## config.mk

```make
export PLATFORM = asap7
export DESIGN_NAME = sl_tx_scheduler_flat
export DESIGN_NICKNAME = d
export VERILOG_FILES = /design/src/rtl/sl_tx_scheduler_if.sv /design/src/rtl/sl_tx_scheduler.sv /design/src/flat_wrapper.sv
export SDC_FILE = /design/constraint.sdc
export NUM_CORES = 1
export LEC_CHECK = 0
export ABC_AREA = 1
export ABC_CLOCK_PERIOD_IN_PS = 470
export BUFFER_PORTS_ARGS = -buffer_cell BUFx2_ASAP7_75t_R
export CAP_MARGIN = 20
export CORE_UTILIZATION = 51
export CORNER = TC
export CTS_CLUSTER_SIZE = 12
export DETAILED_ROUTE_END_ITERATION = 6
export GPL_TIMING_DRIVEN = 0
export PLACE_DENSITY = 0.79
export SLEW_MARGIN = 10
export SYNTH_ARGS = -nofsm -noshare
export SYNTH_HDL_FRONTEND = slang
export SYNTH_SLANG_ARGS = --single-unit
```

## constraint.sdc

```tcl
# times in ps, capacitances in fF
create_clock -name clk -period 470 [get_ports clk]
set_clock_uncertainty 5 [all_clocks]
set_input_delay 117.5 -clock clk [delete_from_list [all_inputs] [get_ports clk]]
set_output_delay 117.5 -clock clk [all_outputs]
set_load 3 [all_outputs]
```

## src/rtl/sl_tx_scheduler_if.sv

```systemverilog
// Register-bus bundle between sl_tx_scheduler (master) and one SlTransmitter (slave).
// tx_d_out bit 16 carries the transmitter busy flag.
interface sl_tx_scheduler_if;
    logic [31:0] tx_d_in;
    logic        tx_addr;
    logic        tx_wr_en;
    logic [31:0] tx_d_out;

    modport master (
        output tx_d_in,
        output tx_addr,
        output tx_wr_en,
        input  tx_d_out
    );

    modport slave (
        input  tx_d_in,
        input  tx_addr,
        input  tx_wr_en,
        output tx_d_out
    );
endinterface

```

## src/rtl/sl_tx_scheduler.sv

```systemverilog
// Round-robin scheduler sharing one SL transmitter among NUM_REQ requesters.
// Optional watchdog with transmitter abort in WAIT_DONE: define SL_SCHED_TIMEOUT_EN.
module sl_tx_scheduler #(
    parameter int NUM_REQ        = 4,
    parameter int START_WAIT     = 8,
    parameter int TIMEOUT_CYCLES = 65535
) (
    input  logic                   clk,
    input  logic                   rst,
    input  logic [NUM_REQ-1:0]     req_i,
    input  logic [32*NUM_REQ-1:0]  req_data_i,
    input  logic [6*NUM_REQ-1:0]   req_len_i,
    input  logic [3*NUM_REQ-1:0]   req_freq_i,
    output logic [NUM_REQ-1:0]     ack_o,
    output logic                   err_o,
    output logic                   busy_o,
    output logic [2:0]             grant_id_o,
    sl_tx_scheduler_if.master      tx
);

    typedef enum logic [3:0] {
        S_IDLE, S_ARB, S_CFG, S_DATA, S_WAIT_START,
        S_WAIT_DONE, S_DONE, S_REJECT, S_ABORT
    } state_t;

    state_t      state_q, state_d;
    logic [2:0]  ptr_q, ptr_d;
    logic [2:0]  win_q, win_d;
    logic [31:0] data_q, data_d;
    logic [5:0]  len_q, len_d;
    logic [2:0]  freq_q, freq_d;
    logic [15:0] cnt_q, cnt_d;
    logic        terr_q, terr_d;

    logic        arb_found;
    logic [2:0]  arb_idx;
    int          arb_j;
    logic [5:0]  arb_len;
    logic        arb_len_bad;
    logic        tx_busy;
    logic        unused_ok;

    assign tx_busy    = tx.tx_d_out[16];
    assign busy_o     = (state_q != S_IDLE);
    assign grant_id_o = win_q;

`ifdef SL_SCHED_TIMEOUT_EN
    assign unused_ok = ^{tx.tx_d_out[31:17], tx.tx_d_out[15:0]};
`else
    assign unused_ok = ^{tx.tx_d_out[31:17], tx.tx_d_out[15:0], 32'(TIMEOUT_CYCLES)};
`endif

    // Round-robin search: first pending requester at or after the pointer.
    always_comb begin
        arb_found = 1'b0;
        arb_idx   = '0;
        arb_j     = 0;
        for (int i = 0; i < NUM_REQ; i++) begin
            arb_j = int'(ptr_q) + i;
            if (arb_j >= NUM_REQ) arb_j = arb_j - NUM_REQ;
            if (!arb_found && req_i[arb_j]) begin
                arb_found = 1'b1;
                arb_idx   = 3'(arb_j);
            end
        end
    end

    assign arb_len     = req_len_i[6*int'(arb_idx) +: 6];
    assign arb_len_bad = arb_len[0] || (arb_len < 6'd8) || (arb_len > 6'd32);

    always_comb begin
        // NOTE: every signal written here is defaulted first, so no path leaves one unassigned and no latch is inferred.
        state_d     = state_q;
        ptr_d       = ptr_q;
        win_d       = win_q;
        data_d      = data_q;
        len_d       = len_q;
        freq_d      = freq_q;
        cnt_d       = cnt_q;
        terr_d      = terr_q;
        tx.tx_wr_en = 1'b0;
        tx.tx_addr  = 1'b0;
        tx.tx_d_in  = '0;
        ack_o       = '0;
        err_o       = 1'b0;

        unique case (state_q)
            S_IDLE: if (|req_i) state_d = S_ARB;
            S_ARB: begin
                // A request dropped before this cycle is simply not found.
                if (arb_found) begin
                    win_d   = arb_idx;
                    data_d  = req_data_i[32*int'(arb_idx) +: 32];
                    len_d   = arb_len;
                    freq_d  = req_freq_i[3*int'(arb_idx) +: 3];
                    state_d = arb_len_bad ? S_REJECT : S_CFG;
                end else begin
                    state_d = S_IDLE;
                end
            end
            S_CFG: begin
                tx.tx_wr_en = 1'b1;
                tx.tx_addr  = 1'b1;
                tx.tx_d_in  = {22'b0, freq_q, 1'b0, len_q};
                state_d     = S_DATA;
            end
            S_DATA: begin
                tx.tx_wr_en = 1'b1;
                tx.tx_d_in  = (len_q == 6'd32) ? data_q
                                               : (data_q & ((32'd1 << len_q) - 32'd1));
                cnt_d       = '0;
                state_d     = S_WAIT_START;
            end
            S_WAIT_START: begin
                tx.tx_addr = 1'b1;
                if (tx_busy) begin
                    cnt_d   = '0;
                    state_d = S_WAIT_DONE;
                end else if (cnt_q == 16'(START_WAIT - 1)) begin
                    // The word may already have left the line before the first poll.
                    state_d = S_DONE;
                end else begin
                    cnt_d = cnt_q + 16'd1;
                end
            end
            S_WAIT_DONE: begin
                tx.tx_addr = 1'b1;
                if (!tx_busy) begin
                    state_d = S_DONE;
`ifdef SL_SCHED_TIMEOUT_EN
                end else if (cnt_q == 16'(TIMEOUT_CYCLES - 1)) begin
                    state_d = S_ABORT;
                end else begin
                    cnt_d = cnt_q + 16'd1;
`endif
                end
            end
`ifdef SL_SCHED_TIMEOUT_EN
            S_ABORT: begin
                tx.tx_wr_en = 1'b1;
                tx.tx_addr  = 1'b1;
                tx.tx_d_in  = {22'b0, freq_q, 1'b0, 6'd0};
                terr_d      = 1'b1;
                state_d     = S_DONE;
            end
`endif
            S_DONE: begin
                ack_o   = NUM_REQ'(1) << win_q;
`ifdef SL_SCHED_TIMEOUT_EN
                err_o   = terr_q;
`endif
                terr_d  = 1'b0;
                ptr_d   = (int'(win_q) == NUM_REQ - 1) ? 3'd0 : win_q + 3'd1;
                state_d = S_IDLE;
            end
            S_REJECT: begin
                ack_o   = NUM_REQ'(1) << win_q;
                err_o   = 1'b1;
                ptr_d   = (int'(win_q) == NUM_REQ - 1) ? 3'd0 : win_q + 3'd1;
                state_d = S_IDLE;
            end
            default: state_d = S_IDLE;
        endcase
    end

    always_ff @(posedge clk or posedge rst) begin
        if (rst) begin
            state_q <= S_IDLE;
            ptr_q   <= '0;
            win_q   <= '0;
            data_q  <= '0;
            len_q   <= '0;
            freq_q  <= '0;
            cnt_q   <= '0;
            terr_q  <= 1'b0;
        end else begin
            // NOTE: non-blocking assignments keep every register sampling the pre-edge values.
            state_q <= state_d;
            ptr_q   <= ptr_d;
            win_q   <= win_d;
            data_q  <= data_d;
            len_q   <= len_d;
            freq_q  <= freq_d;
            cnt_q   <= cnt_d;
            terr_q  <= terr_d;
        end
    end

endmodule

```

## src/flat_wrapper.sv

```systemverilog
// flat-port wrapper written by rule: the top's interface ports become plain ports
module sl_tx_scheduler_flat 
#(
    parameter int NUM_REQ        = 4,
    parameter int START_WAIT     = 8,
    parameter int TIMEOUT_CYCLES = 65535
)
  (clk, rst, req_i, req_data_i, req_len_i, req_freq_i, ack_o, err_o, busy_o, grant_id_o, tx_tx_d_in, tx_tx_addr, tx_tx_wr_en, tx_tx_d_out);
  sl_tx_scheduler_if tx_i ();
  input  logic clk;
  input  logic rst;
  input  logic [NUM_REQ-1:0] req_i;
  input  logic [32*NUM_REQ-1:0] req_data_i;
  input  logic [6*NUM_REQ-1:0] req_len_i;
  input  logic [3*NUM_REQ-1:0] req_freq_i;
  output logic [NUM_REQ-1:0] ack_o;
  output logic err_o;
  output logic busy_o;
  output logic [2:0] grant_id_o;
  output wire logic [$bits(tx_i.tx_d_in)-1:0] tx_tx_d_in;
  output wire logic [$bits(tx_i.tx_addr)-1:0] tx_tx_addr;
  output wire logic [$bits(tx_i.tx_wr_en)-1:0] tx_tx_wr_en;
  input wire logic [$bits(tx_i.tx_d_out)-1:0] tx_tx_d_out;
  assign tx_tx_d_in = tx_i.tx_d_in;
  assign tx_tx_addr = tx_i.tx_addr;
  assign tx_tx_wr_en = tx_i.tx_wr_en;
  assign tx_i.tx_d_out = tx_tx_d_out;
  sl_tx_scheduler #(.NUM_REQ(NUM_REQ), .START_WAIT(START_WAIT), .TIMEOUT_CYCLES(TIMEOUT_CYCLES)) u_core (.clk(clk), .rst(rst), .req_i(req_i), .req_data_i(req_data_i), .req_len_i(req_len_i), .req_freq_i(req_freq_i), .ack_o(ack_o), .err_o(err_o), .busy_o(busy_o), .grant_id_o(grant_id_o), .tx(tx_i));
endmodule
```

Yosys cells after proc, flatten, opt, wreduce, memory -nomap -nowiden
Cells that the tools add are included.
{ "op_classes": {"addsub": 10, "n_mul": 2, "magnitude_cmp": 10, "eq_ne": 14, "shift": 5, "n_mux": 41, "n_bitwise": 1, "reduce_logical": 18} }
{ "op_table": {"columns": ["operator", "n"], "rows": [
  ["32-bit two-way mux", 5],
  ["32-bit by 4-bit less-than comparator with 1-bit output, second input constant", 4],
  ["128-bit by 9-bit indexed part select with 32-bit output", 1],
  ["32-bit by 4-bit greater-or-equal comparator with 1-bit output, second input constant", 3],
  ["32-bit by 4-bit subtractor with 32-bit output, second input constant", 3],
  ["32-bit one-hot mux with 2 select lines", 1],
  ["32-bit AND", 1],
  ["16-bit two-way mux", 2],
  ["16-bit one-hot mux with 2 select lines", 1],
  ["12-bit by 32-bit indexed part select with 3-bit output", 1],
  ["24-bit by 32-bit indexed part select with 6-bit output", 1],
  ["1-bit by 6-bit left shift with 32-bit output, first input constant", 1],
  ["32-bit by 1-bit subtractor with 32-bit output, second input constant", 1],
  ["4-bit two-way mux", 6],
  ["4-bit one-hot mux with 6 select lines", 1],
  ["3-bit two-way mux", 6],
  ["16-bit by 1-bit adder with 16-bit output, second input constant", 1],
  ["16-bit by 3-bit equality test with 1-bit output, second input constant", 1],
  ["4-bit by 3-bit equality test with 1-bit output, second input constant", 4],
  ["1-bit two-way mux", 15],
  ["2-bit by 3-bit multiplier with 5-bit output, first input constant", 2],
  ["3-bit by 2-bit adder with 4-bit output, second input constant", 2],
  ["1-bit binary-select mux with 2-bit select", 4],
  ["4-bit by 2-bit equality test with 1-bit output, second input constant", 2],
  ["25 further kinds", 32]
]} }
{ "word_totals": {"register_bits": 67, "input_bits": 202, "wordCells": 108} }

Depth between registers and ports, before layout
Gate-level depths: netlist (run 1).
{ "logic_depth": {"ltp_word": 23, "depth_mapped": 17, "ltp_nobuf": 15} }

Worst setup path after synthesis (run 1)
OpenSTA, ideal clock, no wires.
{ "synth_path": {"path_kind": "register -> output", "startpoint": "reg u_core.len_q[2]", "endpoint": "out tx_tx_d_in[29]", "arrival_ps": 326.6, "t_required_ps": 347.5, "slack_ps": 20.9, "path_stages_with_launch": 12, "n_path_buf": 1, "cell_sequence": "DFFASRHQNx1 BUFx2 INVx1 NOR2x1 OR3x1 AND2x2 NOR2x1 OA21x2 OA21x2 OA21x2 OA21x2 AND3x1"} }
{ "synth_via": {"elab_chain_len": 5} }
{ "synth_rtl": {"columns": ["item", "line_no", "source"], "rows": [
  ["start, declared", "sl_tx_scheduler.sv:30", "logic [5:0] len_q, len_d;"],
  ["start signal, assigned", "sl_tx_scheduler.sv:182", "len_q <= len_d;"],
  ["1-bit by 6-bit left shift with 32-bit output", "sl_tx_scheduler.sv:110", ": (data_q & ((32'd1 << len_q) - 32'd1));"],
  ["32-bit by 1-bit subtractor with 32-bit output", "sl_tx_scheduler.sv:110", null],
  ["32-bit AND", "sl_tx_scheduler.sv:110", null],
  ["32-bit two-way mux (*)", "sl_tx_scheduler.sv:109", "tx.tx_d_in = (len_q == 6'd32) ? data_q"],
  ["32-bit one-hot mux with 2 select lines (*)", "sl_tx_scheduler.sv:87", "unique case (state_q)"],
  ["end, declared", "flat_wrapper.sv:20", "output wire logic [$bits(tx_i.tx_d_in)-1:0] tx_tx_d_in;"]
]} }
Mark *: on every way between the ends. The rest lies on a longest branch, timed or not.

Worst setup path in the final report (run 1)
Same ends and word-level chain as after synthesis.

==> impl_metrics.yaml, run 1 <==
route:
  via_per_inst: 7.12
  routedWlPerCell_microns: 2.08
  drtPass1Iterations: 4
  drt-initial-drc-count: 219
  antenna_left: 0
  drc_errors: 0
  via_count: 8305
  drt-total-wl_microns: 2430
synthesis:
  synth_xor_area_frac: 0.0148
  avgSynthCellArea_sq_um: 0.116
  yosysMostFrequentCell: "INVx1"
  yosysWarnings: 1
  postSynthCellCount: 748
  syn_area_sq_um: 86.8
  synth_top_cell_by_area: "DFFASRHQNx1"
  ys_types: 34
  synth_top_area_share: 0.288
  yosys-top-cells-area: "DFFASRHQNx1 29%, AO21x1 8.9%, AND3x1 7.1%, AO32x1 6.1%, INVx1 5.3%"
  synthArstFlopShare: 1.00
  ys_ff_latch: 66
  seq_area_frac_synth: 0.288
  synth_ff_type: "DFFASRHQNx1"
  synth-adder-area-share: 0
  synthSimpleGateAreaFrac: 0.287
  synth_compound_area_frac: 0.301
  synth_comb_area_leader: "compound AO/OA/AOI/OAI gates"
  netlist_top_cells_count: "106 x INVx1, 88 x AO21x1, 70 x AND3x1"
clocking:
  cts_made_buffers: 9
  root_buffer: "BUFx4"
  cts.path.max_buffers: 2
  path_clk_slew_ps: 22
  clkLatencyLatePin_ps: 64
  cts.sinks: 66
  cts_tree: "done"
  cts_hold_buffers: 0
  cts.htree.levels: 3
place:
  gp_congestion: 0.603
  dp_cells: 1125
  port_buffers: 213
  dpl.hpwl_microns: 1930
sta:
  slew_viol_final: 0
  grt_setup_unrepaired: "yes"
  fin_crit_ps: 511
  setup_viol: 8
  tns_ps: -235
  finalCritPeriodShare: 1.09
  finalHoldViolCount: 0
  tightest_slew_ps: 84.6
  fmax_ghz: 1.96
  finalWorstSetupSlack_ps: -41.4
  max_slew_margin: 0.736
floorplanning:
  die-area_sq_um: 226
  ios: 245
  start_util: 0.514
  die_h_microns: 15.0
  rows: 48
  die_w_microns: 15.0
  core_area_sq_um: 169
worst_setup_path:
  r2r_setup_slack_ps: 20
  crit_fanout: 9
  cp_slowest_cell: "DFFASRHQNx1"
  cpPeakStageDelay_ps: 64
  worst_r2r_path_depth: 14
  crit_buf_inv: 3
  crit_arrival_ps: 389
  startpoint_type: "flop"
  critical_path_class: "flop to output port"
  cp_common_cell: "OA21x2"
  cp.required_ps: 348
  crit_family: "simple AND/OR/NAND/NOR gates"
  crit_path_cell_trace: "BUFx6f, INVx6, NOR2x2, OR3x1, AND2x2, NOR2x1, OA21x2, OA21x2, OA21x2, OA21x2, AND3x1, BUFx3"
  cp-end-kind: "output port"
  reg2reg_from: "u_core.ptr_q[0]"
  r2r_end: "u_core.state_q[0]"
  crit_cells: 12
global_routing:
  overflow: 0
  grt_pass1_vias: 7436
  grt_start_max_net_pins: 20
  grt.total_usage: 0.126
  grt_pass1_wl_microns: 3700
finish:
  drive_above_1_share: 0.382
  nNetsFinal: 1267
  final_cells: 1166
  antenna_cells: 0
  areaGrowthSynthToFinish_pct: 30.7
min_path:
  hp-class: "input port to async pin"
job:
  drv_cap: 0
power_and_ir_drop:
  total_power_mw: 2.03
  ir_drop_mv: 5.18
  power.density_nw_per_um2: 17900
  p_leak_nw: 85.8
outcome:
  violations: "setup timing"
  outcome: "finished with violations"
-- kinds of logic after synthesis --
| kind of cell | Yosys count |
|---|---|
| compound gates | 242 |
| xor+xnor | 8 |
| buf+inv | 161 |
| flops | 66 |
| other cells | 1 |
| simple gates | 270 |
-- through the flow --
stage | instance area, sq um | util | worst slack (ps) | hold slack, ps
global placement | 108 | 0.640 | -19.1 | 58.3
CTS | 112 | 0.666 | -34.4 | 58.7
global route | 113 | 0.672 | -50.3 | 59.6
floorplan | 89.6 | - | 20.9 | 54.4
detailed placement | 109 | 0.644 | -25.1 | 58.8
finish | 113 | 0.672 | -41.4 | 59.0
-- sequential cells by signal, indices dropped and copies added (netlist names) --
register / cells
u_core.data_q: 32
u_core.cnt_q: 16
u_core.grant_id_o: 3
u_core.state_q: 3
u_core.freq_q: 3
u_core.ptr_q: 3
u_core.len_q: 6
-- final cells by class --
| type | instances | area, sq um |
|---|---|---|
| repair buffers | 241 | 18.8 |
| plain buffers | 52 | 4.65 |
| tie cells | 66 | 2.89 |
| inverters | 109 | 5.00 |
| well taps | 96 | 2.80 |
| multi-input cells | 520 | 52.5 |
| clock buffers | 15 | 1.69 |
| fillers | 992 | 55.2 |
| flip-flops and latches | 66 | 25.0 |
| clock inverters | 1 | 0.0729 |
-- report_power, final --
part	internal, mW	switching (mW)
Sequential	0.246	0.0311
Clock	0.0643	0.0577
Combinational	0.728	0.902
-- how the worst max path moves through the flow --
stage | to | from
3_3_place_gp | u_core.state_q[0] | req_i[2]
6_report | tx_tx_d_in[29] | u_core.len_q[2]
2_1_floorplan | tx_tx_d_in[29] | u_core.len_q[2]
4_1_cts | tx_tx_d_in[29] | u_core.len_q[1]
3_5_place_dp | u_core.state_q[0] | req_i[2]
5_1_grt | tx_tx_d_in[29] | u_core.len_q[2]
-- worst register-to-register path: stages, from the launching register on --
cell	delay (ps)
DFFASRHQNx1	70
BUFx6f	32
BUFx12f	24
OAI21x1	26
NOR2x1	18
OAI21x1	28
NOR2x1	31
AOI21x1	49
BUFx3	47
OAI21x1	21
NAND2x1	23
OAI21x1	14
AOI21x1	18
NOR2x1	17
AOI21x1	13
-- metal layers --
layer | global-route usage | wire length (microns)
M2 | 0.298 | 827
M7 | 0 | 0
M4 | 0.0438 | 380
M5 | 0.0386 | 122
M6 | 0 | 0
M3 | 0.237 | 1100
-- cells in the final DEF (no fill, tap or decap), types with 33 or more instances in the layout --
cell type and n:
NAND2x1 33, AND3x1 70, DFFASRHQNx1 66, NOR2x1 42, AND2x2 46, AO21x1 88
INVx1 99, BUFx2 243, OAI21x1 34, OR3x1 50, AO32x1 45, TIEHIx1 66
BUFx3 36
-- what timing repair did --
action / 4_1_cts / 5_1_grt
setup endpoints to repair: 8 / 9
resized for setup: 19 / 10
setup buffers: 16 / 9
pin swaps: 2 / 3
Note: power is estimated with default switching activity, not from simulation.
==> inputs of run 2 (changes only) <==
--- a/config.mk
+++ b/config.mk
@@ -5,7 +5,6 @@
 export SDC_FILE = /design/constraint.sdc
 export NUM_CORES = 1
 export LEC_CHECK = 0
-export ABC_AREA = 1
 export ABC_CLOCK_PERIOD_IN_PS = 470
 export BUFFER_PORTS_ARGS = -buffer_cell BUFx2_ASAP7_75t_R
 export CAP_MARGIN = 20
@@ -14,7 +13,8 @@
 export CTS_CLUSTER_SIZE = 12
 export DETAILED_ROUTE_END_ITERATION = 6
 export GPL_TIMING_DRIVEN = 0
-export PLACE_DENSITY = 0.79
+export PLACE_DENSITY = 0.8
+export SKIP_LAST_GASP = 1
 export SLEW_MARGIN = 10
 export SYNTH_ARGS = -nofsm -noshare
 export SYNTH_HDL_FRONTEND = slang
==> run 2 against run 1 <==
Net effect:
- worst hold slack worse by 8.5 ps
- worst setup slack better by 56 ps
- combinational power fell by 57%
- largest cell class unchanged
- clock-buffer cell count did not move
- sequential share of layout area up 2.1 points
- area after synthesis is 8.1% lower
- utilization decreased by 0.41 points
- the run now ends clean
- largest power group unchanged
- highest routed layer unchanged
- total power down 45%
- fmax grew 12%
==> impl_metrics.yaml, run 2 <==
finish:
  nNetsFinal: 1133
  areaGrowthSynthToFinish_pct: 29.9
  antenna_cells: 0
  fin_util: 0.668
  largest_reg_flops: 32
  reg_top3: "u_core.data_q (32), u_core.cnt_q (16), u_core.len_q (6)"
  drive_above_1_share: 0.502
  largest_register: "u_core.data_q"
  layout_commonest_cell: "BUFx2"
  most-common-layout-cells: "259 x BUFx2, 96 x AND2x2, 66 x DFFASRHQNx1, 66 x TIEHIx1, 59 x INVx1"
  post-route-cell-area_sq_um: 104
clocking:
  cts.htree.levels: 3
  cts.sinks: 66
  clkLatencyLatePin_ps: 63
  cts_hold_buffers: 0
  cts_made_buffers: 9
  cts_tree: "done"
  root_buffer: "BUFx4"
  path_clk_slew_ps: 21
  cts.path.max_buffers: 2
route:
  via_per_inst: 6.93
  drc_errors: 0
  antenna_left: 0
  drt-total-wl_microns: 2040
  drtPass1Iterations: 4
  routedWlPerCell_microns: 1.98
  wl_m2_microns: 678
  m4_length_microns: 262
  route.m3.wl_microns: 963
  drt-initial-drc-count: 184
  via_count: 7121
sta:
  fmax_ghz: 2.20
  tightest_slew_ps: 90.8
  grt_setup_unrepaired: "no"
  slew_viol_final: 0
  fin_crit_ps: 455
  finalHoldViolCount: 0
  max_slew_margin: 0.716
  finalCritPeriodShare: 0.968
  tns_ps: 0
  setup_viol: 0
global_routing:
  grt.total_usage: 0.118
  grt_pass1_wl_microns: 3190
  overflow: 0
  grt_pass1_vias: 6805
  grt_start_max_net_pins: 27
worst_setup_path:
  crit_arrival_ps: 333
  cp-end-kind: "output port"
  crit_path_cell_trace: "BUFx6f, INVx4, OR3x1, BUFx6f, OR2x2, BUFx2, OR3x1, INVx1, BUFx2"
  cp_slowest_cell: "DFFASRHQNx1"
  crit_buf_inv: 6
  crit_fanout: 8
  cpPeakStageDelay_ps: 60
  crit_family: "buffers and inverters"
  startpoint: "u_core.state_q[2]"
  cp.required_ps: 348
  startpoint_type: "flop"
  critical_path_class: "flop to output port"
  reg2reg_from: "u_core.ptr_q[1]"
floorplanning:
  die_h_microns: 14.5
  rows: 46
  die-area_sq_um: 210
  core_area_sq_um: 155
  ios: 245
  start_util: 0.514
  die_w_microns: 14.5
synthesis:
  synthArstFlopShare: 1.00
  synth_ff_type: "DFFASRHQNx1"
  seq_area_frac_synth: 0.314
  synth_top_cell_by_area: "DFFASRHQNx1"
  netlist_top_cells_count: "97 x AND2x2, 66 x DFFASRHQNx1, 60 x INVx1"
  yosysMostFrequentCell: "AND2x2"
  postSynthCellCount: 638
  ys_ff_latch: 66
  avgSynthCellArea_sq_um: 0.125
  synth_top_area_share: 0.314
  yosys-top-cells-area: "DFFASRHQNx1 31%, AND2x2 11%, AO21x1 6.4%, OA211x2 6.3%, OAI22x1 5.1%"
  syn_area_sq_um: 79.7
  ys_types: 34
  yosysWarnings: 1
place:
  gp_congestion: 0.600
  port_buffers: 213
  dpl.hpwl_microns: 1680
  place_area_sq_um: 101
power_and_ir_drop:
  power.density_nw_per_um2: 10800
  p_leak_nw: 78.9
  total_power_mw: 1.11
  ir_drop_mv: 3.27
min_path:
  worstHoldStart: "u_core.data_q[3]"
  hp-class: "flop to flop"
job:
  drv_cap: 0
outcome:
  outcome: "completed"
run 2: changes by cell type after synthesis, sizes merged, moves of 7 or more:
cell   change
OAI21     -21
AND3      -53
AO32      -32
OR3       -16
OR2       +18
OAI22     +24
INV       -48
NOR2      -34
OA211     +34
AO21      -30
AND2      +52
OR4        +7
run 2: worst reg2reg max path, stage by stage (launching register included):
cell and delay (ps):
DFFASRHQNx1 86, OA211x2 43, BUFx2 31, OAI21x1 39, BUFx2 44, BUFx2 44, BUFx2 48, AOI21x1 18
AO21x1 27, OAI22x1 16
run 2: logic make-up (layout without fill, tap and decap cells):
kind of cell / count (synthesis) / in the layout / synth area share
AOI/OAI and AO/OA: 223 / 223 / 0.331
DFF: 66 / 66 / 0.314
other: 1 / 66 / 0.000549
and+or+nand+nor: 232 / 232 / 0.259
xor gates and xnor gates: 8 / 8 / 0.0161
buffers and inverters: 108 / 341 / 0.0790
run 2: what timing repair did:
item                       CTS  global route
setup buffers                0             2
gates resized for setup      0             2
setup endpoints to repair    0            11
run 2: cell type report:
cell class                      instances  area [sq um]
Sequential cell                        66          25.0
Multi-Input combinational cell        463          48.5
Timing Repair Buffer                  217          16.3
Tap cell                               92          2.68
Buffer                                 47          3.59
Clock inverter                          1        0.0729
Tie cell                               66          2.89
Clock buffer                           15          1.76
Fill cell                             926          51.4
Inverter                               61          2.73
run 2: worst paths after layout:
check,endpoint,slack [ps],depth (start not counted)
worst max-delay path,tx_tx_d_in[13],15,9
worst min-delay path,u_core.data_q[3],50,1
worst max register to register,u_core.data_q[5],50,9
worst min register to register,u_core.data_q[3],50,1
max in group asynchronous,u_core.data_q[20],290,4
min in group asynchronous,u_core.cnt_q[7],65,2
run 2: power by group:
group	switching (mW)	internal, mW	total, mW
registers	0.0506	0.244	0.295
clock network	0.0578	0.0675	0.125
logic	0.369	0.326	0.695
run 2: metrics by stage:
| step | instances | worst slack, ps | hold WS, ps |
|---|---|---|---|
| 2_1_floorplan | 703 | 52.4 | 49.2 |
| 3_3_place_gp | 1008 | -5.79 | 50.8 |
| 3_5_place_dp | 1010 | -6.35 | 51.2 |
| 4_1_cts | 1026 | 2.07 | 50.7 |
| 5_1_grt | 1028 | 4.96 | 53.4 |
| 6_report | 1028 | 15.0 | 50.5 |
run 2: metal layers:
metal	GRT usage	part of all wire	vias up
M1	-	-	2766
M3	0.229	0.47	522
M6	0	0	0
M4	0.0577	0.13	154
M7	0	0	-
M5	0.0496	0.065	0
M2	0.242	0.33	3679
==> inputs of run 3 (changes only) <==
--- a/config.mk
+++ b/config.mk
@@ -5,6 +5,7 @@
 export SDC_FILE = /design/constraint.sdc
 export NUM_CORES = 1
 export LEC_CHECK = 0
+export ABC_AREA = 1
 export ABC_CLOCK_PERIOD_IN_PS = 470
 export BUFFER_PORTS_ARGS = -buffer_cell BUFx2_ASAP7_75t_R
 export CAP_MARGIN = 20
@@ -13,7 +14,7 @@
 export CTS_CLUSTER_SIZE = 12
 export DETAILED_ROUTE_END_ITERATION = 6
 export GPL_TIMING_DRIVEN = 0
-export PLACE_DENSITY = 0.8
+export PLACE_DENSITY = 0.79
 export SKIP_LAST_GASP = 1
 export SLEW_MARGIN = 10
 export SYNTH_ARGS = -nofsm -noshare
==> run 3 against run 2 <==
Net effect:
- the flow now finishes with violations (setup timing)
- via count rose by 17%
- sequential power down 6%
- fmax shrank 9.9%
- first-iteration DRC count grew 19%
- worst hold slack better by 8.4 ps
- global-route usage grew 0.80 points
- critical path type unchanged
- highest routed layer unchanged
==> impl_metrics.yaml, run 3 (synthesized netlist as in run 1, its figures left out) <==
sta:
  fin_crit_ps: 505
  finalHoldViolCount: 0
  fin_hold_ws_ps: 58.9
  max_slew_margin: 0.731
  tns_ps: -199
  finalWorstSetupSlack_ps: -35.0
  finalCritPeriodShare: 1.07
  grt_setup_unrepaired: "yes"
  setup_viol: 8
  slew_viol_final: 0
  fmax_ghz: 1.98
  tightest_slew_ps: 86.2
finish:
  antenna_cells: 0
  reg_top3: "u_core.data_q (32), u_core.cnt_q (16), u_core.len_q (6)"
  most-common-layout-cells: "243 x BUFx2, 100 x INVx1, 88 x AO21x1, 70 x AND3x1"
  nFillCells: 991
  multi_input_area_sq_um: 52.5
  layout_commonest_cell: "BUFx2"
  nNetsFinal: 1267
  seq_area_sq_um: 25.0
  post-route-cell-area_sq_um: 113
  final_cells: 1166
  drive_above_1_share: 0.381
  largest_register: "u_core.data_q"
  largest_reg_flops: 32
  areaGrowthSynthToFinish_pct: 30.7
job:
  drv_cap: 0
global_routing:
  grt_start_max_net_pins: 20
  grt_pass1_vias: 7436
  grt.total_usage: 0.126
  grt_pass1_wl_microns: 3700
  overflow: 0
place:
  gp_congestion: 0.603
  dp_cells: 1125
  place_area_sq_um: 109
  port_buffers: 213
  dpl.hpwl_microns: 1930
floorplanning:
  die_h_microns: 15.0
  rows: 48
  start_util: 0.514
  ios: 245
  core_area_sq_um: 169
  die-area_sq_um: 226
  die_w_microns: 15.0
power_and_ir_drop:
  sw_frac_of_total: 0.488
  power.density_nw_per_um2: 17900
  clockPowerShare: 0.060
  ir_drop_mv: 5.17
  p_comb_frac: 0.803
  p_sw_mw: 0.989
  p_seq_frac: 0.137
  p_leak_nw: 85.7
  internal-power_mw: 1.04
  total_power_mw: 2.03
clocking:
  cts.htree.levels: 3
  cts_hold_buffers: 0
  root_buffer: "BUFx4"
  clkLatencyLatePin_ps: 63
  cts_made_buffers: 9
  cts.sinks: 66
  cts.path.max_buffers: 2
  cts_tree: "done"
  path_clk_slew_ps: 22
route:
  drc_errors: 0
  antenna_left: 0
  drtPass1Iterations: 4
  drt-initial-drc-count: 219
  drt-total-wl_microns: 2420
  via_per_inst: 7.17
  via_count: 8361
  routedWlPerCell_microns: 2.08
worst_setup_path:
  cp-end-kind: "output port"
  cp_common_cell: "AO21x1"
  cp_slowest_cell: "DFFASRHQNx1"
  worst_r2r_path_depth: 14
  crit_fanout: 5
  crit_path_cell_trace: "BUFx6f, BUFx6f, AND3x1, NOR2x1, NOR2x1, AO21x1, AO21x1, AO21x1, AO21x1, INVx1, AND3x1, BUFx3"
  cp.required_ps: 348
  crit_arrival_ps: 383
  cpPeakStageDelay_ps: 62
  startpoint_type: "flop"
  reg2reg_from: "u_core.ptr_q[0]"
  r2r_end: "u_core.state_q[0]"
  critical_path_class: "flop to output port"
  r2r_setup_slack_ps: 21
min_path:
  hp-class: "input port to async pin"
outcome:
  outcome: "finished with violations"
  violations: "setup timing"
## run 3: how the worst max path moves through the flow
stage / start / endpoint / slack [ps] / cells past startpoint
detailed placement: req_i[2] / u_core.state_q[0] / -25 / 15
floorplan: u_core.len_q[2] / tx_tx_d_in[29] / 21 / 11
global route: u_core.len_q[2] / tx_tx_d_in[21] / -49 / 12
CTS: u_core.len_q[1] / tx_tx_d_in[29] / -34 / 12
global placement: req_i[2] / u_core.state_q[0] / -19 / 15
finish: u_core.len_q[1] / tx_tx_d_in[22] / -35 / 12
## run 3: routing by layer
layer	part of all wire	track usage	vias to the layer above	routed length [microns]
M4	0.17	0.0438	132	405
M1	-	-	3164	-
M2	0.33	0.298	4238	810
M5	0.050	0.0386	0	120
M6	0	0	0	0
M3	0.45	0.237	827	1090
M7	0	0	-	0
## run 3: power groups by stage
| stage | clock network (mW) | registers [mW] | logic (mW) |
|---|---|---|---|
| floorplan | 0 | 0.279 | 1.31 |
| global placement | 0 | 0.283 | 1.53 |
| detailed placement | 0 | 0.283 | 1.54 |
| CTS | 0.122 | 0.278 | 1.59 |
| global route | 0.127 | 0.280 | 1.69 |
| finish | 0.121 | 0.277 | 1.63 |
## run 3: critical path, delay by kind of cell (launching register included)
family / cells / cell delay, ps
flops: 1 / 62
buf+inv: 4 / 77
simple gates: 4 / 69
compound gates: 4 / 109
## run 3: metrics by stage
stage	worst slack (ps)	utilization
detailed placement	-25.1	0.644
CTS	-34.4	0.666
global placement	-19.1	0.640
finish	-35.0	0.672
floorplan	20.9	-
global route	-48.6	0.672
## run 3: cell type report
cell class              instances  share of cell area
tie cells                      66              0.0255
plain buffers                  52              0.0410
clock inverters                 1            0.000643
multi-input cells             520               0.463
flip-flops and latches         66               0.221
repair buffers                241               0.166
inverters                     109              0.0440
well taps                      96              0.0247
clock buffers                  15              0.0149
## run 3: timing repair
| action | in CTS | in global routing |
|---|---|---|
| setup buffers | 16 | 9 |
| endpoints found under the setup margin | 8 | 9 |
| gates resized for setup | 19 | 8 |
| pin swaps | 2 | 3 |
